===== config.mk =====
export PLATFORM = ihp-sg13g2
export DESIGN_NAME = alu_arbiter_flat
export DESIGN_NICKNAME = d
export VERILOG_FILES = /design/src/rtl/alu_arbiter_if.sv /design/src/rtl/alu_arbiter.sv /design/src/flat_wrapper.sv
export SDC_FILE = /design/constraint.sdc
export NUM_CORES = 1
export LEC_CHECK = 0
export BUFFER_PORTS_ARGS = -buffer_cell sg13g2_buf_2
export CAP_MARGIN = 20
export CELL_PAD_IN_SITES_DETAIL_PLACEMENT = 2
export CELL_PAD_IN_SITES_GLOBAL_PLACEMENT = 2
export CORE_AREA = 20 20 167 170
export DETAILED_ROUTE_END_ITERATION = 10
export DIE_AREA = 0 0 187 190
export PLACE_DENSITY_LB_ADDON = 0.1
export SYNTH_ARGS = -nofsm -noshare
export SYNTH_HDL_FRONTEND = slang
export SYNTH_SLANG_ARGS = --single-unit

===== constraint.sdc =====
create_clock -name clk -period 3.3 [get_ports clk]
set_input_delay 0.66 -clock clk [delete_from_list [all_inputs] [get_ports clk]]
set_output_delay 0.66 -clock clk [all_outputs]
set_load 0.05 [all_outputs]

===== src/rtl/alu_arbiter_if.sv =====
// Request, ALU-drive and response bundle between the requesters, the ALU and alu_arbiter.
// slave is the arbiter's view and master is the requester/consumer/ALU side.
interface alu_arbiter_if #(
  parameter int WIDTH = 32
);
  logic [1:0]              req_valid;
  logic [1:0]              req_ready;
  logic signed [WIDTH-1:0] req_a0;
  logic signed [WIDTH-1:0] req_b0;
  logic [3:0]              req_op0;
  logic signed [WIDTH-1:0] req_a1;
  logic signed [WIDTH-1:0] req_b1;
  logic [3:0]              req_op1;
  logic [WIDTH-1:0]        alu_a;
  logic [WIDTH-1:0]        alu_b;
  logic [3:0]              alu_op;
  logic [WIDTH-1:0]        alu_res;
  logic                    rsp_valid;
  logic                    rsp_ready;
  logic                    rsp_id;
  logic [WIDTH-1:0]        rsp_data;
  logic                    rsp_err;

  modport slave (
    input  req_valid, req_a0, req_b0, req_op0, req_a1, req_b1, req_op1,
    input  alu_res, rsp_ready,
    output req_ready, alu_a, alu_b, alu_op,
    output rsp_valid, rsp_id, rsp_data, rsp_err
  );

  modport master (
    output req_valid, req_a0, req_b0, req_op0, req_a1, req_b1, req_op1,
    output alu_res, rsp_ready,
    input  req_ready, alu_a, alu_b, alu_op,
    input  rsp_valid, rsp_id, rsp_data, rsp_err
  );
endinterface


===== src/rtl/alu_arbiter.sv =====
// Two-port round-robin arbiter in front of the shared combinational ALU.
// It has a one-entry response register carrying the requester id and an illegal-opcode flag.
module alu_arbiter #(
  parameter int WIDTH = 32
) (
  input  logic         clk,
  input  logic         rst_n,
  alu_arbiter_if.slave bus
);

  logic             rr_q, rr_d;
  logic             rsp_valid_q, rsp_valid_d;
  logic             rsp_id_q, rsp_id_d;
  logic             rsp_err_q, rsp_err_d;
  logic [WIDTH-1:0] rsp_data_q, rsp_data_d;

  logic [1:0]       grant_s;
  logic [1:0]       req_ready_s;
  logic             can_accept_s;
  logic             hs_s;
  logic             op_illegal_s;
  logic [WIDTH-1:0] alu_a_s;
  logic [WIDTH-1:0] alu_b_s;
  logic [3:0]       alu_op_s;

  function automatic logic op_illegal(input logic [3:0] op);
    case (op)
      4'b0000, 4'b1000, 4'b0001, 4'b0010, 4'b0011, 4'b0100,
      4'b0101, 4'b1101, 4'b0110, 4'b0111, 4'b1111: op_illegal = 1'b0;
      default:                                     op_illegal = 1'b1;
    endcase
  endfunction

  // Grant selection: a lone requester wins, and a tie goes to the rr pointer.
  always_comb begin
    grant_s = 2'b00;
    case (bus.req_valid)
      2'b01:   grant_s = 2'b01;
      2'b10:   grant_s = 2'b10;
      2'b11:   grant_s = rr_q ? 2'b10 : 2'b01;
      default: grant_s = 2'b00;
    endcase
  end

  // rst_n gates ready so that nothing is accepted while reset is held.
  assign can_accept_s = ~rsp_valid_q | bus.rsp_ready;
  assign req_ready_s  = grant_s & {2{can_accept_s & rst_n}};
  assign hs_s         = |req_ready_s;

  // ALU drive follows the grant alone, which keeps rsp_ready off the alu_* paths.
  always_comb begin
    alu_a_s  = {WIDTH{1'b0}};
    alu_b_s  = {WIDTH{1'b0}};
    alu_op_s = 4'b0000;
    case (grant_s)
      2'b01: begin
        alu_a_s  = bus.req_a0;
        alu_b_s  = bus.req_b0;
        alu_op_s = bus.req_op0;
      end
      2'b10: begin
        alu_a_s  = bus.req_a1;
        alu_b_s  = bus.req_b1;
        alu_op_s = bus.req_op1;
      end
      default: begin
        alu_a_s  = {WIDTH{1'b0}};
        alu_b_s  = {WIDTH{1'b0}};
        alu_op_s = 4'b0000;
      end
    endcase
  end

  assign op_illegal_s = op_illegal(alu_op_s);

  // Response register and rr next state.
  always_comb begin
    rr_d        = rr_q;
    rsp_valid_d = rsp_valid_q;
    rsp_id_d    = rsp_id_q;
    rsp_err_d   = rsp_err_q;
    rsp_data_d  = rsp_data_q;
    if (hs_s) begin
      rsp_valid_d = 1'b1;
      rsp_id_d    = req_ready_s[1];
      rsp_err_d   = op_illegal_s;
      rsp_data_d  = op_illegal_s ? {WIDTH{1'b0}} : bus.alu_res;
      rr_d        = ~req_ready_s[1];
    end else if (rsp_valid_q && bus.rsp_ready) begin
      rsp_valid_d = 1'b0;
    end else begin
      rsp_valid_d = rsp_valid_q;
    end
  end

  // State register with asynchronous reset.
  always_ff @(posedge clk or negedge rst_n) begin
    if (!rst_n) begin
      rr_q        <= 1'b0;
      rsp_valid_q <= 1'b0;
      rsp_id_q    <= 1'b0;
      rsp_err_q   <= 1'b0;
      rsp_data_q  <= {WIDTH{1'b0}};
    end else begin
      rr_q        <= rr_d;
      rsp_valid_q <= rsp_valid_d;
      rsp_id_q    <= rsp_id_d;
      rsp_err_q   <= rsp_err_d;
      rsp_data_q  <= rsp_data_d;
    end
  end

  assign bus.req_ready = req_ready_s;
  assign bus.alu_a     = alu_a_s;
  assign bus.alu_b     = alu_b_s;
  assign bus.alu_op    = alu_op_s;
  assign bus.rsp_valid = rsp_valid_q;
  assign bus.rsp_id    = rsp_id_q;
  assign bus.rsp_data  = rsp_data_q;
  assign bus.rsp_err   = rsp_err_q;

endmodule


===== src/flat_wrapper.sv =====
// flat-port wrapper written by rule: the top's interface ports become plain ports
module alu_arbiter_flat 
#(
  parameter int WIDTH = 32
)
  (clk, rst_n, bus_req_valid, bus_req_a0, bus_req_b0, bus_req_op0, bus_req_a1, bus_req_b1, bus_req_op1, bus_alu_res, bus_rsp_ready, bus_req_ready, bus_alu_a, bus_alu_b, bus_alu_op, bus_rsp_valid, bus_rsp_id, bus_rsp_data, bus_rsp_err);
  alu_arbiter_if #(.WIDTH(WIDTH)) bus_i ();
  input  logic clk;
  input  logic rst_n;
  input wire logic [$bits(bus_i.req_valid)-1:0] bus_req_valid;
  input wire logic [$bits(bus_i.req_a0)-1:0] bus_req_a0;
  input wire logic [$bits(bus_i.req_b0)-1:0] bus_req_b0;
  input wire logic [$bits(bus_i.req_op0)-1:0] bus_req_op0;
  input wire logic [$bits(bus_i.req_a1)-1:0] bus_req_a1;
  input wire logic [$bits(bus_i.req_b1)-1:0] bus_req_b1;
  input wire logic [$bits(bus_i.req_op1)-1:0] bus_req_op1;
  input wire logic [$bits(bus_i.alu_res)-1:0] bus_alu_res;
  input wire logic [$bits(bus_i.rsp_ready)-1:0] bus_rsp_ready;
  output wire logic [$bits(bus_i.req_ready)-1:0] bus_req_ready;
  output wire logic [$bits(bus_i.alu_a)-1:0] bus_alu_a;
  output wire logic [$bits(bus_i.alu_b)-1:0] bus_alu_b;
  output wire logic [$bits(bus_i.alu_op)-1:0] bus_alu_op;
  output wire logic [$bits(bus_i.rsp_valid)-1:0] bus_rsp_valid;
  output wire logic [$bits(bus_i.rsp_id)-1:0] bus_rsp_id;
  output wire logic [$bits(bus_i.rsp_data)-1:0] bus_rsp_data;
  output wire logic [$bits(bus_i.rsp_err)-1:0] bus_rsp_err;
  assign bus_i.req_valid = bus_req_valid;
  assign bus_i.req_a0 = bus_req_a0;
  assign bus_i.req_b0 = bus_req_b0;
  assign bus_i.req_op0 = bus_req_op0;
  assign bus_i.req_a1 = bus_req_a1;
  assign bus_i.req_b1 = bus_req_b1;
  assign bus_i.req_op1 = bus_req_op1;
  assign bus_i.alu_res = bus_alu_res;
  assign bus_i.rsp_ready = bus_rsp_ready;
  assign bus_req_ready = bus_i.req_ready;
  assign bus_alu_a = bus_i.alu_a;
  assign bus_alu_b = bus_i.alu_b;
  assign bus_alu_op = bus_i.alu_op;
  assign bus_rsp_valid = bus_i.rsp_valid;
  assign bus_rsp_id = bus_i.rsp_id;
  assign bus_rsp_data = bus_i.rsp_data;
  assign bus_rsp_err = bus_i.rsp_err;
  alu_arbiter #(.WIDTH(WIDTH)) u_core (.clk(clk), .rst_n(rst_n), .bus(bus_i));
endmodule

==> impl_metrics.py <==
metrics = {
    "run_status": {
        "outcome": "finished clean",
    },
    "cts": {
        "htreeDepth": 3,
        "cts.path.max_buffers": 2,
        "tritoncts": "done",
        "cts_sinks": 36,
        "cts_inserted_buffers": 9,
        "postCtsHoldBufs": 0,
        "clk_pin_slew_ns": 0.03,
        "cts_root_buffer": "buf_8",
        "cts_setup_buffers": 0,
        "clkLatencyLatePin_ns": 0.17,
        "cts_resized": 0,
    },
    "floorplan": {
        "tap_cells": 0,
        "die_h_um": 190,
        "core_area_um2": 21030,
        "row_count": 38,
        "num_io_pins": 278,
        "die_area_um2": 35530,
        "initial_utilization": 0.2025,
        "dieWidth_um": 187,
    },
    "synth": {
        "syn_area_um2": 4258,
        "syn_inst": 319,
        "avgSynthCellArea_um2": 13.35,
        "synth_cell_types": 19,
        "ys_warn_count": 1,
        "yosysSeqAreaShare": 0.4144,
        "synth_seq_cells": 36,
        "synth_nets": 492,
    },
    "detailed_routing": {
        "ant_nets": 0,
        "wl_per_cell_um": 34.92,
        "wl_metal3_um": 10860,
        "first_pass_iters": 4,
        "viasPerCell": 5.120,
        "drc": 0,
        "wl_metal4_um": 249,
        "wl_metal2_um": 10710,
        "drtIter0Drc": 130,
        "totalWireLength_um": 21820,
        "vias": 3200,
    },
    "grt": {
        "grt_overflow": 0,
        "top_usage_layer": "Metal2",
        "metal3_usage": 0.1342,
        "grt_max_degree": 9,
        "antenna_found_initial": 0,
        "grt_pass1_vias": 3608,
        "track_usage": 0.07794,
        "globalRoutemetal2Util": 0.1816,
        "grt_pass1_wl_um": 30100,
        "grtUsagemetal4": 0,
    },
    "setup_path": {
        "critical_path.max_fanout": 8,
        "slowest_delay_ns": 0.21,
        "crit_type": "in2out",
        "end_kind": "output pin",
        "r2r_cells": 7,
        "path_buf_inv": 6,
        "critical_path.cell_chain": "buf_2 > nand2b_1 > and2_1 > buf_1 > buf_1 > buf_1 > a22oi_1 > inv_1 > buf_2",
        "start_kind": "input pin",
        "r2r-end": "u_core.bus.rsp_data[7]",
        "r2r_start": "u_core.rr_q",
        "crit_top_cell": "buf_1",
        "arrival_ns": 1.95,
        "critical_path.top_delay_family": "buffers and inverters",
        "r2r_slack_ns": 1.51,
        "required_ns": 2.64,
        "cp_slowest_cell": "buf_1",
    },
    "placed_design": {
        "port_buffers": 277,
        "dp_hpwl_um": 19570,
        "place_ws_ns": 0.6910,
        "gp_congestion": 0.5393,
    },
    "timing": {
        "timing.setup.tns_ns": 0,
        "final.setup.worst_slack_ns": 0.6923,
        "setup_violations": 0,
        "worst_hold_slack_ns": 0.3025,
        "drv_fanout": 0,
        "skew_ns": 0.002010,
        "hold_viol_final": 0,
        "min_period_ns": 2.608,
        "slew_violations": 0,
        "rsz0062_at_grt": "false",
        "fin_crit_sh": 0.7902,
        "worst_pin_slew_ns": 0.4251,
        "max_slew_margin": 0.8305,
        "fmax_ghz": 0.3835,
    },
    "run": {
        "cap_violations": 0,
    },
    "power": {
        "finalPower_uw": 1783,
        "powerDensity_nw_per_um2": 252.3,
        "power.leakage_uw": 0.8891,
        "ir_worst_vdd_mv": 4.347,
    },
    "hold_path": {
        "hold_class": "reg2reg",
        "min_to": "u_core.bus.rsp_data[29]",
        "whs_path_depth": 2,
        "min_from": "u_core.bus.rsp_data[29]",
    },
    "finish": {
        "drive_gt1_frac": 0.5056,
        "nFillCells": 1584,
        "areaGrowthSynthToFinish_pct": 65.96,
        "multi_input_area_um2": 1900,
        "register_area_um2": 1764,
        "fin_nets": 796,
        "antenna_cells": 0,
    },
}
## cell type report
class                           instances  area share
Clock buffer                            9     0.03004
Clock inverter                          4    0.003081
Inverter                               67     0.05160
Multi-Input combinational cell        192      0.2688
Sequential cell                        36      0.2496
Timing Repair Buffer                  317      0.3969
## cell usage after synthesis, drive strengths merged
cell | n | area [µm²]
nand2 | 70 | 511.7
nor2 | 5 | 36.29
or2 | 1 | 9.072
a21o | 1 | 12.70
o21ai | 2 | 18.14
a22oi | 67 | 726.9
a21oi | 32 | 437.3
nand2b | 4 | 36.29
and4 | 1 | 14.52
nor4 | 1 | 21.77
nand3 | 2 | 18.14
and2 | 6 | 54.43
buf | 24 | 230.4
inv | 67 | 364.7
dfrbpq | 36 | 1764
## how the worst max path moves through the flow
stage / slack, ns / startpoint / cells after the start / endpoint
6_report: 0.69 / bus_req_valid[0] / 9 / bus_alu_a[7]
5_1_grt: 0.57 / bus_req_valid[0] / 9 / bus_alu_a[7]
4_1_cts: 0.69 / bus_req_valid[0] / 9 / bus_alu_a[7]
3_5_place_dp: 0.69 / bus_req_valid[0] / 9 / bus_alu_a[7]
3_3_place_gp: 0.78 / bus_req_valid[0] / 9 / bus_alu_a[7]
2_1_floorplan: 1.23 / bus_req_valid[1] / 6 / bus_alu_a[10]
## cells by family (layout without fill, tap and decap cells)
family          after synthesis  after routing  share of synthesized area
compound gates              102            102                     0.2808
flops                        36             36                     0.4144
simple gates                 90             90                     0.1650
buf+inv                      91            397                     0.1398
## tightest hold or removal path, cell delays in order, from the launching register on
cell and delay [ns]:
dfrbpq_1 0.17, nand2_1 0.04, a21oi_2 0.05
## flip-flops by register name, indices dropped and copies added (netlist names)
signal	flops
u_core.bus.rsp_data	32
u_core.bus.rsp_err	1
u_core.bus.rsp_id	1
u_core.bus.rsp_valid	1
u_core.rr_q	1
## metrics by stage
stage	cell area, µm²	cells	util
finish	7067	625	0.3361
global route	7067	625	0.3361
CTS	7067	625	0.3361
detailed placement	6833	612	0.3249
global placement	6833	612	0.3249
floorplan	4258	319	-
## power by group
group          switching, µW  internal (µW)
combinational            510            228
clock                    123            204
sequential              27.1            691
total                    660           1120
## layer usage
metal,share of wire,up-vias
Metal5,0,-
Metal1,-,1697
Metal3,0.50,18
Metal2,0.49,1485
Metal4,0.011,0
## layout by cell type, fill, tap and decap left out
master / Yosys / layout
buf_2: 0 / 278
inv_1: 67 / 71
nand2_1: 69 / 69
a22oi_1: 67 / 67
buf_1: 20 / 39
dfrbpq_1: 36 / 36
a21oi_2: 27 / 27
buf_8: 3 / 9
and2_1: 6 / 6
nor2_1: 5 / 5
a21oi_1: 5 / 5
nand2b_1: 4 / 4
nand3_1: 2 / 2
o21ai_1: 2 / 2
nand2_2: 1 / 1
or2_1: 1 / 1
and4_1: 1 / 1
nor4_2: 1 / 1
a21o_1: 1 / 1
(Power assumes the default switching activity.)
